--- src/rtl/axi4_stream_pkt_rr_arbiter_if.sv ---
// AXI4-Stream signal bundle used for the arbiter's muxed output stream.
interface axi4_stream_if #(
  parameter int DATA_WIDTH = 32,
  parameter int DEST_WIDTH = 1,
  parameter int USER_WIDTH = 1,
  parameter int ID_WIDTH   = 1
);
  logic                    tvalid;
  logic                    tready;
  logic [DATA_WIDTH-1:0]   tdata;
  logic [DATA_WIDTH/8-1:0] tstrb;
  logic [DATA_WIDTH/8-1:0] tkeep;
  logic                    tlast;
  logic [USER_WIDTH-1:0]   tuser;
  logic [DEST_WIDTH-1:0]   tdest;
  logic [ID_WIDTH-1:0]     tid;

  modport master (output tvalid, tdata, tstrb, tkeep, tlast, tuser, tdest, tid,
                  input  tready);
  modport slave  (input  tvalid, tdata, tstrb, tkeep, tlast, tuser, tdest, tid,
                  output tready);
endinterface

--- src/rtl/axi4_stream_pkt_rr_arbiter.sv ---
// Packet-granular round-robin arbiter: one granted slave streams a whole packet
// (through tlast) to the shared master port before the next arbitration.
module axi4_stream_pkt_rr_arbiter #(
  parameter int SLAVES_CNT = 4,
  parameter int DATA_WIDTH = 32,
  parameter int DEST_WIDTH = 1,
  parameter int USER_WIDTH = 1,
  parameter int ID_WIDTH   = 1,
  parameter int PKT_MODE   = 1,
  localparam int SEL_WIDTH  = $clog2(SLAVES_CNT),
  localparam int KEEP_WIDTH = DATA_WIDTH / 8
) (
  input  logic                             clk_i,
  input  logic                             rst_i,
  input  logic [SLAVES_CNT-1:0]            pkt_avail_i,
  input  logic [SLAVES_CNT-1:0]            s_tvalid_i,
  output logic [SLAVES_CNT-1:0]            s_tready_o,
  input  logic [SLAVES_CNT*DATA_WIDTH-1:0] s_tdata_i,
  input  logic [SLAVES_CNT*KEEP_WIDTH-1:0] s_tstrb_i,
  input  logic [SLAVES_CNT*KEEP_WIDTH-1:0] s_tkeep_i,
  input  logic [SLAVES_CNT-1:0]            s_tlast_i,
  input  logic [SLAVES_CNT*USER_WIDTH-1:0] s_tuser_i,
  input  logic [SLAVES_CNT*DEST_WIDTH-1:0] s_tdest_i,
  input  logic [SLAVES_CNT*ID_WIDTH-1:0]   s_tid_i,
  axi4_stream_if.master                    master_if,
  output logic [SEL_WIDTH-1:0]             grant_o,
  output logic                             busy_o
);
  localparam int SUM_W = SEL_WIDTH + 1;

  typedef enum logic {IDLE, FWD} state_t;

  typedef struct packed {
    logic [DATA_WIDTH-1:0] tdata;
    logic [KEEP_WIDTH-1:0] tstrb;
    logic [KEEP_WIDTH-1:0] tkeep;
    logic                  tlast;
    logic [USER_WIDTH-1:0] tuser;
    logic [DEST_WIDTH-1:0] tdest;
    logic [ID_WIDTH-1:0]   tid;
  } beat_t;

  state_t               state_q, state_d;
  logic [SEL_WIDTH-1:0] grant_q, grant_d;
  logic [SEL_WIDTH-1:0] rr_ptr_q, rr_ptr_d;
  logic [SLAVES_CNT-1:0] req;
  logic                 pick_valid;
  logic [SEL_WIDTH-1:0] pick_idx;
  logic [SUM_W-1:0]     cand;
  logic                 sel_valid;
  logic                 pkt_done;
  beat_t                slv [SLAVES_CNT];
  beat_t                sel;

  for (genvar g = 0; g < SLAVES_CNT; g++) begin : g_unpack
    assign slv[g] = {s_tdata_i[g*DATA_WIDTH +: DATA_WIDTH],
                     s_tstrb_i[g*KEEP_WIDTH +: KEEP_WIDTH],
                     s_tkeep_i[g*KEEP_WIDTH +: KEEP_WIDTH],
                     s_tlast_i[g],
                     s_tuser_i[g*USER_WIDTH +: USER_WIDTH],
                     s_tdest_i[g*DEST_WIDTH +: DEST_WIDTH],
                     s_tid_i[g*ID_WIDTH +: ID_WIDTH]};
  end

  assign req       = (PKT_MODE != 0) ? pkt_avail_i : s_tvalid_i;
  assign sel       = slv[grant_q];
  assign sel_valid = s_tvalid_i[grant_q];
  assign pkt_done  = (state_q == FWD) && sel_valid && master_if.tready && sel.tlast;

  // Scan upward from the rr pointer, wrapping, and keep the first requester found.
  always_comb begin
    pick_valid = 1'b0;
    pick_idx   = '0;
    cand       = '0;
    for (int off = 0; off < SLAVES_CNT; off++) begin
      cand = {1'b0, rr_ptr_q} + SUM_W'(off);
      if (cand >= SUM_W'(SLAVES_CNT)) cand = cand - SUM_W'(SLAVES_CNT);
      if (!pick_valid && req[cand[SEL_WIDTH-1:0]]) begin
        pick_valid = 1'b1;
        pick_idx   = cand[SEL_WIDTH-1:0];
      end
    end
  end

  assign master_if.tdata = sel.tdata;
  assign master_if.tstrb = sel.tstrb;
  assign master_if.tkeep = sel.tkeep;
  assign master_if.tlast = sel.tlast;
  assign master_if.tuser = sel.tuser;
  assign master_if.tdest = sel.tdest;
  assign master_if.tid   = sel.tid;

  always_comb begin
    // NOTE: every output of this block gets a default first so no path leaves it unassigned (no latches).
    state_d          = state_q;
    grant_d          = grant_q;
    rr_ptr_d         = rr_ptr_q;
    s_tready_o       = '0;
    master_if.tvalid = 1'b0;
    unique case (state_q)
      IDLE: begin
        if (pick_valid) begin
          state_d = FWD;
          grant_d = pick_idx;
        end
      end
      FWD: begin
        master_if.tvalid    = sel_valid;
        s_tready_o[grant_q] = master_if.tready;
        if (pkt_done) begin
          state_d  = IDLE;
          rr_ptr_d = (grant_q == SEL_WIDTH'(SLAVES_CNT - 1)) ? '0 : grant_q + SEL_WIDTH'(1);
        end
      end
    endcase
  end

  always_ff @(posedge clk_i or posedge rst_i) begin
    // NOTE: state registers use non-blocking assignments so every flop samples pre-edge values.
    if (rst_i) begin
      state_q  <= IDLE;
      grant_q  <= '0;
      rr_ptr_q <= '0;
    end else begin
      state_q  <= state_d;
      grant_q  <= grant_d;
      rr_ptr_q <= rr_ptr_d;
    end
  end

  assign grant_o = grant_q;
  assign busy_o  = (state_q == FWD);
endmodule

--- src/flat_wrapper.sv ---
// flat-port wrapper written by rule: the top's interface ports become plain ports
module axi4_stream_pkt_rr_arbiter_flat 
#(
  parameter int SLAVES_CNT = 4,
  parameter int DATA_WIDTH = 32,
  parameter int DEST_WIDTH = 1,
  parameter int USER_WIDTH = 1,
  parameter int ID_WIDTH   = 1,
  parameter int PKT_MODE   = 1,
  localparam int SEL_WIDTH  = $clog2(SLAVES_CNT),
  localparam int KEEP_WIDTH = DATA_WIDTH / 8
)
  (clk_i, rst_i, pkt_avail_i, s_tvalid_i, s_tready_o, s_tdata_i, s_tstrb_i, s_tkeep_i, s_tlast_i, s_tuser_i, s_tdest_i, s_tid_i, grant_o, busy_o, master_if_tvalid, master_if_tdata, master_if_tstrb, master_if_tkeep, master_if_tlast, master_if_tuser, master_if_tdest, master_if_tid, master_if_tready);
  axi4_stream_if #(.DATA_WIDTH(DATA_WIDTH), .DEST_WIDTH(DEST_WIDTH), .USER_WIDTH(USER_WIDTH), .ID_WIDTH(ID_WIDTH)) master_if_i ();
  input  logic clk_i;
  input  logic rst_i;
  input  logic [SLAVES_CNT-1:0] pkt_avail_i;
  input  logic [SLAVES_CNT-1:0] s_tvalid_i;
  output logic [SLAVES_CNT-1:0] s_tready_o;
  input  logic [SLAVES_CNT*DATA_WIDTH-1:0] s_tdata_i;
  input  logic [SLAVES_CNT*KEEP_WIDTH-1:0] s_tstrb_i;
  input  logic [SLAVES_CNT*KEEP_WIDTH-1:0] s_tkeep_i;
  input  logic [SLAVES_CNT-1:0] s_tlast_i;
  input  logic [SLAVES_CNT*USER_WIDTH-1:0] s_tuser_i;
  input  logic [SLAVES_CNT*DEST_WIDTH-1:0] s_tdest_i;
  input  logic [SLAVES_CNT*ID_WIDTH-1:0] s_tid_i;
  output logic [SEL_WIDTH-1:0] grant_o;
  output logic busy_o;
  output wire logic [$bits(master_if_i.tvalid)-1:0] master_if_tvalid;
  output wire logic [$bits(master_if_i.tdata)-1:0] master_if_tdata;
  output wire logic [$bits(master_if_i.tstrb)-1:0] master_if_tstrb;
  output wire logic [$bits(master_if_i.tkeep)-1:0] master_if_tkeep;
  output wire logic [$bits(master_if_i.tlast)-1:0] master_if_tlast;
  output wire logic [$bits(master_if_i.tuser)-1:0] master_if_tuser;
  output wire logic [$bits(master_if_i.tdest)-1:0] master_if_tdest;
  output wire logic [$bits(master_if_i.tid)-1:0] master_if_tid;
  input wire logic [$bits(master_if_i.tready)-1:0] master_if_tready;
  assign master_if_tvalid = master_if_i.tvalid;
  assign master_if_tdata = master_if_i.tdata;
  assign master_if_tstrb = master_if_i.tstrb;
  assign master_if_tkeep = master_if_i.tkeep;
  assign master_if_tlast = master_if_i.tlast;
  assign master_if_tuser = master_if_i.tuser;
  assign master_if_tdest = master_if_i.tdest;
  assign master_if_tid = master_if_i.tid;
  assign master_if_i.tready = master_if_tready;
  axi4_stream_pkt_rr_arbiter #(.SLAVES_CNT(SLAVES_CNT), .DATA_WIDTH(DATA_WIDTH), .DEST_WIDTH(DEST_WIDTH), .USER_WIDTH(USER_WIDTH), .ID_WIDTH(ID_WIDTH), .PKT_MODE(PKT_MODE)) u_core (.clk_i(clk_i), .rst_i(rst_i), .pkt_avail_i(pkt_avail_i), .s_tvalid_i(s_tvalid_i), .s_tready_o(s_tready_o), .s_tdata_i(s_tdata_i), .s_tstrb_i(s_tstrb_i), .s_tkeep_i(s_tkeep_i), .s_tlast_i(s_tlast_i), .s_tuser_i(s_tuser_i), .s_tdest_i(s_tdest_i), .s_tid_i(s_tid_i), .master_if(master_if_i), .grant_o(grant_o), .busy_o(busy_o));
endmodule
--- config.mk ---
export PLATFORM = ihp-sg13g2
export DESIGN_NAME = axi4_stream_pkt_rr_arbiter_flat
export DESIGN_NICKNAME = d
export VERILOG_FILES = /design/src/rtl/axi4_stream_pkt_rr_arbiter_if.sv /design/src/rtl/axi4_stream_pkt_rr_arbiter.sv /design/src/flat_wrapper.sv
export SDC_FILE = /design/constraint.sdc
export NUM_CORES = 1
export LEC_CHECK = 0
export BUFFER_PORTS_ARGS = -buffer_cell sg13g2_buf_2
export CAP_MARGIN = 20
export CORE_AREA = 25 25 128 110
export DETAILED_ROUTE_END_ITERATION = 6
export DIE_AREA = 0 0 153 135
export GPL_ROUTABILITY_DRIVEN = 1
export GPL_TIMING_DRIVEN = 0
export MAX_ROUTING_LAYER = Metal4
export PLACE_DENSITY = 0.87
export REMOVE_ABC_BUFFERS = 1
export SLEW_MARGIN = 20
export SYNTH_ARGS = -nofsm -noshare
export SYNTH_HDL_FRONTEND = slang
export SYNTH_SLANG_ARGS = --single-unit
export TNS_END_PERCENT = 50
--- constraint.sdc ---
create_clock -name clk_i -period 0.88 [get_ports clk_i]
set_input_delay 0.176 -clock clk_i [delete_from_list [all_inputs] [get_ports clk_i]]
set_output_delay 0.176 -clock clk_i [all_outputs]
set_load 0.005 [all_outputs]
==> results of run 1 <==
cells by family (layout without fill, tap and decap cells):
kind of cell	count (synthesis)	count (layout)	synth area share
compound gates	7	7	0.0274
xor+xnor	1	1	0.00592
buf+inv	17	281	0.0740
flops	5	5	0.0999
mux	49	49	0.729
simple gates	17	17	0.0637
placed cells by master (no fill, tap or decap), drive strengths merged:
| cell | netlist | routed |
|---|---|---|
| a21o | 1 | 1 |
| a21oi | 3 | 3 |
| and2 | 3 | 3 |
| buf | 12 | 275 |
| dfrbpq | 5 | 5 |
| inv | 5 | 6 |
| mux2 | 4 | 4 |
| mux4 | 45 | 45 |
| nand2 | 3 | 3 |
| nand2b | 2 | 2 |
| nand3 | 1 | 1 |
| nand3b | 1 | 1 |
| nand4 | 1 | 1 |
| nor2 | 3 | 3 |
| nor3 | 2 | 2 |
| nor4 | 1 | 1 |
| o21ai | 3 | 3 |
| xor2 | 1 | 1 |
report_power, final:
part           total [uW]  internal (uW)  switching (uW)
sequential            541            459            81.3
combinational        5350           3640            1710
clock                 183            127            55.4
worst min-delay path, stage by stage:
cell and delay (ps):
buf_2 70, nand2_2 30, a21o_1 90
cells in the mapped netlist:
| library cell | number |
|---|---|
| nor4_1 | 1 |
| and2_1 | 3 |
| a21oi_1 | 3 |
| nand2_1 | 3 |
| inv_1 | 5 |
| o21ai_1 | 3 |
| nand4_1 | 1 |
| a21o_1 | 1 |
| nand2b_2 | 1 |
| buf_2 | 7 |
| nand3b_1 | 1 |
| nor3_1 | 2 |
| mux4_1 | 45 |
| nand3_1 | 1 |
| mux2_1 | 4 |
| buf_4 | 3 |
| dfrbpq_1 | 5 |
| nand2b_1 | 1 |
| nor2_1 | 3 |
| xor2_1 | 1 |
| buf_8 | 2 |
how the worst max path moves through the flow:
stage / end / slack (ps) / cells after the start
6_report: master_if_tdata[7] / -210 / 5
5_1_grt: master_if_tdata[7] / -260 / 5
4_1_cts: master_if_tvalid / -220 / 5
2_1_floorplan: u_core.rr_ptr_q[0]$_DFFE_PP0P_ / -1340 / 4
3_5_place_dp: master_if_tkeep[1] / -670 / 5
3_3_place_gp: u_core.rr_ptr_q[0]$_DFFE_PP0P_ / -1660 / 4
cell type report:
cell class | instances | area [um2] | share of cell area
clock buffers | 3 | 43.5 | 0.00829
clock inverters | 1 | 5.44 | 0.00104
inverters | 5 | 29.0 | 0.00552
multi-input cells | 74 | 2040 | 0.389
flip-flops and latches | 5 | 249 | 0.0473
repair buffers | 272 | 2880 | 0.549
per-stage QoR:
stage          cells  TNS, ps
3_5_place_dp     340   -19160
3_3_place_gp     322   -78160
6_report         360    -8140
2_1_floorplan     84   -57310
5_1_grt          360   -10450
4_1_cts          356    -8970
state kept, by name, indices dropped and copies added, names as in the netlist:
register and count:
u_core.rr_ptr_q 2, u_core.grant_o 2, u_core.busy_o 1
metal layers:
metal   GRT usage  wire [um]  vias to the layer above
Metal2      0.226       7770                      874
Metal1          -          -                     1009
Metal3      0.149       7030                       40
Metal5          -          0                        -
Metal4    0.00249        180                        0
timing repair:
| item | CTS | global route |
|---|---|---|
| pin swaps | 2 | 1 |
| setup buffers | 12 | 4 |
| hold endpoints to repair | 0 | 0 |
| endpoints found under the setup margin | 55 | 53 |
| gates resized for setup | 61 | 6 |
==> out/summary.txt, run 1 <==
Diodes inserted = 0
Number of hold buffers added after cts = 0
Final ANT Viol Nets = 0
Nets = 548
Post-Syn Area = 2450 um2
Post-Layout Inst Area = 5250 um2
Pre-CTS setup slack = -666 ps
Pins over their fanout limit = 0
Max Clk Rate = 0.914 GHz
Worst-path cell chain = buf_8, buf_16, buf_16, mux4_1, buf_2
Layout Skew = 1.04 ps
Slew Limit Fails = 0
Worst Hold Endpoint = u_core.busy_o$_DFF_PP0_
Largest stage delay, worst path = 230 ps
Worst Reg2Reg Path Length in Cells = 6
First-pass GRT wire length = 19800 um
Total global routing overflow = 0
Crit path max fanout = 8
Total Power = 6080 uW
Die width = 153 um
Yosys warning total = 1
Synth top area share = 0.699
Most used cell, CP = buf_16
Leak pwr = 0.262 uW
Final hold viol count = 0
PnR worst setup slack = -214 ps
Hold Slack = 281 ps
FILL cells = 415
DRT Pass-1 Iters = 4
Total Routed Length = 15000 um
Failing checks = negative setup slack
Post-synth top area cell = mux4_1
Share of cells above drive strength 1 = 0.761
Area Growth Syn to Fin = 114%
Max cap viols = 0
Worst skew pair latency = 150 ps
Critical path startpoint = u_core.grant_o[1]$_DFFE_PP0P_
Vias in the first global route = 2106
Mapped Cells = 96
Worst EP required = 700 ps
RSZ-0062 raised after global routing = yes
Total CTS buffers = 3
Max transition margin = 0.934
Deepest clock path buffer count = 2
Synth area leaders = mux4_1 (70%), dfrbpq_1 (10%), mux2_1 (3.0%)
Cell Area, Placed = 4590 um2
Bufs and invs on worst path = 4
IO Port Bufs = 238
Reg-to-Reg End = u_core.rr_ptr_q[1]$_DFFE_PP0P_
Final core utilization = 0.618
Slowest cell on crit path = mux4_1
Starting Density = 0.288
VDD IR max = 12.7 mV
Die height = 135 um
Crit. End Element = primary output
Final HPWL DP = 13300 um
Initial antenna violation count = 0
Global placer's final weighted congestion = 0.865
Hold WC Path Type = in -> reg
Clock Pin Slew Worst Setup and Hold Paths = 30 ps
Yosys cell types = 21
CORE AREA = 8500 um2
Startpoint types = flip-flop
Reg2Reg Setup Slack = -180 ps
CTS tree = done
Tmin final = 1090 ps
Setup violations, final = 52
Starting DRT DRC Count = 93
Synth Register Bits = 5
Hold path startpoint = master_if_tready
Die Area = 20700 um2
Critical path class = reg -> out
Rows = 22
Num ports = 239
Worst EP arrival = 920 ps
Largest net degree at the start of global routing = 9
Status = complete, but fails checks
DRC viols = 0
Root Buffer = buf_4
Mean Syn Cell Area = 25.5 um2
Total track usage = 0.128
Fin crit share = 1.24
# Taps = 0
Reg-to-Reg Start = u_core.grant_o[1]$_DFFE_PP0P_
Worst-Margin Slew = 166 ps
Per-cell routed wire length = 41.6 um
Vias = 1923
Clock Sinks = 5
WHS Path Cells = 3
Seq/Total Area, Yosys = 0.0999
Power Dens Cells = 1160 nW/um2
H-Tree Depth = 1
DR vias/cell = 5.34
Delay-heaviest family, CP = buffers and inverters
Note: power is estimated with default switching activity, not from simulation.
==> run 2: changes to the inputs <==
- BUFFER_PORTS_ARGS: -buffer_cell sg13g2_buf_2 -> not set
- CORE_AREA: 25 25 128 110 -> 25 25 126 109
- DIE_AREA: 0 0 153 135 -> 0 0 151 134
- DONT_BUFFER_PORTS: not set -> 1
- PLACE_DENSITY: 0.87 -> 0.52
==> out/summary.txt, run 2 (synthesis gave the netlist of run 1 again) <==
Status = complete, but fails checks (unchanged)
Failing checks = negative setup slack (unchanged)
Layout Skew = 4.80 ps (was 1.04 ps)
DRT Pass-1 Iters = 4 (unchanged)
Post-Layout Inst Area = 3230 um2 (was 5250 um2)
Max Clk Rate = 0.910 GHz (was 0.914 GHz)
Number of hold buffers added after cts = 0 (unchanged)
Diodes inserted = 0 (unchanged)
Setup violations, final = 49 (was 52)
H-Tree Depth = 1 (unchanged)
Deepest clock path buffer count = 2 (unchanged)
Startpoint types = flip-flop (unchanged)
Starting Density = 0.308 (was 0.288)
Fin crit share = 1.25 (was 1.24)
Die Area = 20200 um2 (was 20700 um2)
Total CTS buffers = 3 (unchanged)
First-pass GRT wire length = 15700 um (was 19800 um)
Total track usage = 0.109 (was 0.128)
Crit path max fanout = 8 (unchanged)
Rows = 21 (was 22)
Leak pwr = 0.331 uW (was 0.262 uW)
Tmin final = 1100 ps (was 1090 ps)
Clock Pin Slew Worst Setup and Hold Paths = 30 ps (about the same)
Vias in the first global route = 1308 (was 2106)
Worst EP required = 700 ps (about the same)
Area Growth Syn to Fin = 31.6% (was 114%)
CTS tree = done (unchanged)
Final core utilization = 0.405 (was 0.618)
IO Port Bufs = 0 (was 238)
Max transition margin = 0.930 (was 0.934)
Critical path class = reg -> out (unchanged)
Power Dens Cells = 1660 nW/um2 (was 1160 nW/um2)
Most common cell after layout, fill and taps aside = mux4_1 (was buf_2)
VDD IR max = 8.98 mV (was 12.7 mV)
Crit. End Element = primary output (unchanged)
Most used cell, CP = buf_16 (unchanged)
Die width = 151 um (was 153 um)
Initial antenna violation count = 0 (unchanged)
Total Routed Length = 12500 um (was 15000 um)
Starting DRT DRC Count = 57 (was 93)
Slew Limit Fails = 0 (unchanged)
Hold WC Path Type = in -> reg (unchanged)
Die height = 134 um (was 135 um)
DRC viols = 0 (unchanged)
Per-cell routed wire length = 98.6 um (was 41.6 um)
Cell Area, Placed = 2430 um2 (was 4590 um2)
RSZ-0062 raised after global routing = yes (unchanged)
DR vias/cell = 9.24 (was 5.34)
Final HPWL DP = 11600 um (was 13300 um)
Worst skew pair latency = 160 ps (was 150 ps)
Vias = 1174 (was 1923)
Total global routing overflow = 0 (unchanged)
Slowest cell on crit path = mux4_1 (unchanged)
# Taps = 0 (unchanged)
Nets = 315 (was 548)
Most frequent cells in the layout = mux4_1 (45), buf_8 (14), buf_16 (8), buf_1 (8) (was buf_2 (244), mux4_1 (45), buf_8 (9), buf_1 (9), buf_16 (8))
Pre-CTS setup slack = -792 ps (was -666 ps)
Share of cells above drive strength 1 = 0.339 (was 0.761)
Pins over their fanout limit = 0 (unchanged)
Final hold viol count = 0 (unchanged)
Total Power = 5340 uW (was 6080 uW)
Largest stage delay, worst path = 270 ps (was 230 ps)
Worst EP arrival = 920 ps (about the same)
Num ports = 239 (unchanged)
Root Buffer = buf_4 (unchanged)
CORE AREA = 7960 um2 (was 8500 um2)
Worst-path cell chain = buf_8, buf_16, buf_16, mux4_1 (was buf_8, buf_16, buf_16, mux4_1, buf_2)
Max cap viols = 0 (unchanged)
PnR worst setup slack = -219 ps (was -214 ps)
Clock Sinks = 5 (unchanged)
Setup TNS = -7500 ps (was -8140 ps)
Largest net degree at the start of global routing = 9 (unchanged)
Global placer's final weighted congestion = 1.06 (was 0.865)
Final ANT Viol Nets = 0 (unchanged)
Worst-Margin Slew = 175 ps (was 166 ps)
[run 2: final cells by class]
cell class	count	area (um2)
inverter	5	27.2
clock inverter	1	5.44
sequential	5	250
timing repair buffer	39	849
multi-input combinational	74	2050
clock buffer	3	43.5
fill	466	4740
[run 2: per-layer routing]
layer	global-route usage	vias up	routed length [um]
Metal4	0.00658	0	369
Metal5	-	-	0
Metal3	0.147	50	6560
Metal2	0.163	583	5590
Metal1	-	541	-
[run 2: repair_timing]
item / 4_1_cts / 5_1_grt
resized for setup: 65 / 11
pin swaps: 2 / 2
setup buffers: 16 / 6
setup endpoints to repair: 53 / 52
[run 2: metrics by stage]
stage | hold slack, ps | instances
6_report | 207 | 127
4_1_cts | 205 | 121
3_5_place_dp | 338 | 103
5_1_grt | 217 | 127
3_3_place_gp | 323 | 84
2_1_floorplan | 307 | 84
[run 2: worst max-delay path: cells and delay by family (launching register included)]
kind                   cells  cell delay (ps)
multiplexers               1              270
flip-flops                 1              240
buffers and inverters      3              250
[run 2: worst paths after layout]
kind                       slack, ps                             end  cells past startpoint                      startpoint
setup reg to reg                -150  u_core.rr_ptr_q[0]$_DFFE_PP0P_                      5   u_core.grant_o[1]$_DFFE_PP0P_
hold reg to reg                  350  u_core.rr_ptr_q[0]$_DFFE_PP0P_                      1  u_core.rr_ptr_q[0]$_DFFE_PP0P_
max in group asynchronous        600  u_core.rr_ptr_q[0]$_DFFE_PP0P_                      1                           rst_i
hold / removal                   210         u_core.busy_o$_DFF_PP0_                      2                master_if_tready
min in group asynchronous        250   u_core.grant_o[1]$_DFFE_PP0P_                      1                           rst_i
setup / recovery                -220              master_if_tkeep[3]                      4   u_core.grant_o[1]$_DFFE_PP0P_
[run 2: report_power, final]
part           switching, uW  total, uW  internal (uW)
Combinational           1470       4570           3100
Sequential               114        578            464
Clock                   66.9        195            128
Total                   1650       5340           3700
==> run 3: changes to the inputs <==
- PLACE_DENSITY: 0.52 -> 0.51
- clock period: 0.88 -> 1.1 ns (I/O delays scaled with it)
==> out/summary.txt, run 3 (synthesis gave the netlist of run 1 again) <==
Startpoint types = flip-flop (unchanged)
Leak pwr = 0.343 uW (was 0.331 uW)
Nets = 298 (was 315)
Total Power = 3940 uW (was 5340 uW)
Total Routed Length = 12100 um (was 12500 um)
P_int = 2710 uW (was 3700 uW)
Num ports = 239 (unchanged)
Max transition margin = 0.917 (was 0.930)
Worst skew pair latency = 160 ps (about the same)
Reg-to-Reg Start = u_core.grant_o[0]$_DFFE_PP0P_ (was u_core.grant_o[1]$_DFFE_PP0P_)
Share of power burned in combinational logic = 0.848 (was 0.855)
Final HPWL DP = 11600 um (about the same)
IO Port Bufs = 0 (unchanged)
Number of hold buffers added after cts = 0 (unchanged)
H-Tree Depth = 1 (unchanged)
Critical path class = reg -> out (unchanged)
Worst-Margin Slew = 209 ps (was 175 ps)
WHS Path Cells = 2 (unchanged)
Layout Skew = 3.98 ps (was 4.80 ps)
Status = complete, but fails checks (unchanged)
Slew Limit Fails = 0 (unchanged)
Tmin final = 1110 ps
Final ANT Viol Nets = 0 (unchanged)
WP depth = 4 (unchanged)
Power Dens Cells = 1330 nW/um2 (was 1660 nW/um2)
VDD IR max = 7.48 mV (was 8.98 mV)
Hold WC Path Type = in -> reg (unchanged)
Clock Sinks = 5 (unchanged)
Total CTS buffers = 3 (unchanged)
PnR worst setup slack = -9.79 ps (was -219 ps)
Max Clk Rate = 0.901 GHz
RSZ-0062 raised after global routing = yes (unchanged)
Vias = 1082 (was 1174)
Worst EP required = 880 ps (was 700 ps)
Switching Share = 0.313 (was 0.308)
WL Metal3 = 6570 um (was 6560 um)
Setup violations, final = 3 (was 49)
Final core utilization = 0.371 (was 0.405)
Largest net degree at the start of global routing = 9 (unchanged)
Worst-path cell chain = buf_8, buf_16, buf_16, mux4_1 (unchanged)
Root Buffer = buf_4 (unchanged)
Failing checks = negative setup slack (unchanged)
Routed Metal4 length = 125 um (was 369 um)
DRT Pass-1 Iters = 4 (unchanged)
Die Area = 20200 um2 (unchanged)
Global placer's final weighted congestion = 1.00 (was 1.06)
Most used cell, CP = buf_16 (unchanged)
Most frequent cells in the layout = mux4_1 (45), buf_8 (10), buf_16 (7) (was mux4_1 (45), buf_8 (14), buf_16 (8), buf_1 (8))
# Taps = 0 (unchanged)
Wl on Metal2 = 5450 um (was 5590 um)
Diodes inserted = 0 (unchanged)
Clock Power Share = 0.039 (was 0.036)
Worst EP arrival = 890 ps (was 920 ps)
Total global routing overflow = 0 (unchanged)
Crit. End Element = primary output (unchanged)
Area Growth Syn to Fin = 20.5% (was 31.6%)
Per-cell routed wire length = 110 um (was 98.6 um)
DR vias/cell = 9.84 (was 9.24)
First-pass GRT wire length = 15300 um (was 15700 um)
Hold path startpoint = master_if_tready (unchanged)
Layout Cells excl Fill = 110 (was 127)
Bufs and invs on worst path = 3 (unchanged)
Initial antenna violation count = 0 (unchanged)
Largest stage delay, worst path = 260 ps (was 270 ps)
Starting Density = 0.308 (unchanged)
Slowest cell on crit path = mux4_1 (unchanged)
Placed cells = 102 (was 103)
DRC viols = 0 (unchanged)
Fin crit share = 1.01
Reg-to-Reg End = u_core.rr_ptr_q[0]$_DFFE_PP0P_ (unchanged)
Max cap viols = 0 (unchanged)
Share of cells above drive strength 1 = 0.227 (was 0.339)
CORE AREA = 7960 um2 (unchanged)
Pins over their fanout limit = 0 (unchanged)
Starting DRT DRC Count = 55 (was 57)
Net Sw Power = 1230 uW (was 1650 uW)
Most common cell after layout, fill and taps aside = mux4_1 (unchanged)
CTS tree = done (unchanged)
Delay-heaviest family, CP = multiplexers (unchanged)
Deepest clock path buffer count = 2 (unchanged)
Worst Hold Endpoint = u_core.busy_o$_DFF_PP0_ (unchanged)
Total track usage = 0.107 (was 0.109)
Rows = 21 (unchanged)
Die width = 151 um (unchanged)
Worst Reg2Reg Path Length in Cells = 6 (was 5)
Share of power burned in registers = 0.113 (was 0.108)
Clock Pin Slew Worst Setup and Hold Paths = 30 ps (about the same)
Die height = 134 um (unchanged)
Reg2Reg Setup Slack = 80 ps (was -150 ps)
Crit path max fanout = 8 (unchanged)
Vias in the first global route = 1251 (was 1308)
Final hold viol count = 0 (unchanged)
## run 3: changes by cell type in the layout (fill, tap and decap cells not counted)
cell / change
buf_8: -4
buf_16: -1
buf_1: -5
buf_4: -1
nor2_1: +2
nor3_1: +2
nand2_2: -1
nor2_2: -2
dfrbpq_2: -1
buf_2: -6
nand2_1: +1
nor3_2: -2
dfrbpq_1: +1
## run 3: routing by layer
metal | GRT usage | vias to the layer above | share of wire
Metal4 | 0.00181 | 0 | 0.010
Metal3 | 0.146 | 25 | 0.54
Metal1 | - | 510 | -
Metal2 | 0.162 | 547 | 0.45
Metal5 | - | - | 0
## run 3: power by group through the flow
stage	Sequential (uW)	Combinational (uW)	Clock [uW]
6_report	446	3340	152
5_1_grt	461	3500	161
4_1_cts	451	3290	151
3_5_place_dp	430	2640	0
3_3_place_gp	822	2160	0
2_1_floorplan	780	2000	0
## run 3: what timing repair did
action / in CTS / in global routing
setup endpoints to repair: 53 / 36
setup buffers: 4 / 0
gates resized for setup: 53 / 4
cloned: 0 / 0
## run 3: layout make-up
cell class | instances | area [um2]
fillers | 482 | 5010
multi-input cells | 74 | 2020
repair buffers | 22 | 604
flip-flops and latches | 5 | 249
clock buffers | 3 | 43.5
inverters | 5 | 27.2
clock inverters | 1 | 5.44
## run 3: per-stage QoR
step                      cell area, um2  hold slack [ps]  TNS (ps)  setup WS [ps]
final                               2950              242     -10.7          -9.79
after global routing                2950              254     -1050          -56.1
after CTS                           2900              244      -211          -25.8
after detailed placement            2430              337    -10800           -456
after global placement              2300              326    -60090          -1360
after floorplan                     2300              307    -47230          -1120
## run 3: worst max-delay path by stage
stage                                                 to                          start
after floorplan           u_core.rr_ptr_q[0]$_DFFE_PP0P_  u_core.grant_o[1]$_DFFE_PP0P_
after global placement    u_core.rr_ptr_q[0]$_DFFE_PP0P_  u_core.grant_o[1]$_DFFE_PP0P_
after detailed placement              master_if_tdata[6]  u_core.grant_o[1]$_DFFE_PP0P_
after CTS                            master_if_tdata[14]  u_core.grant_o[1]$_DFFE_PP0P_
after global routing                  master_if_tdata[6]  u_core.grant_o[1]$_DFFE_PP0P_
final                                master_if_tdata[14]  u_core.grant_o[1]$_DFFE_PP0P_
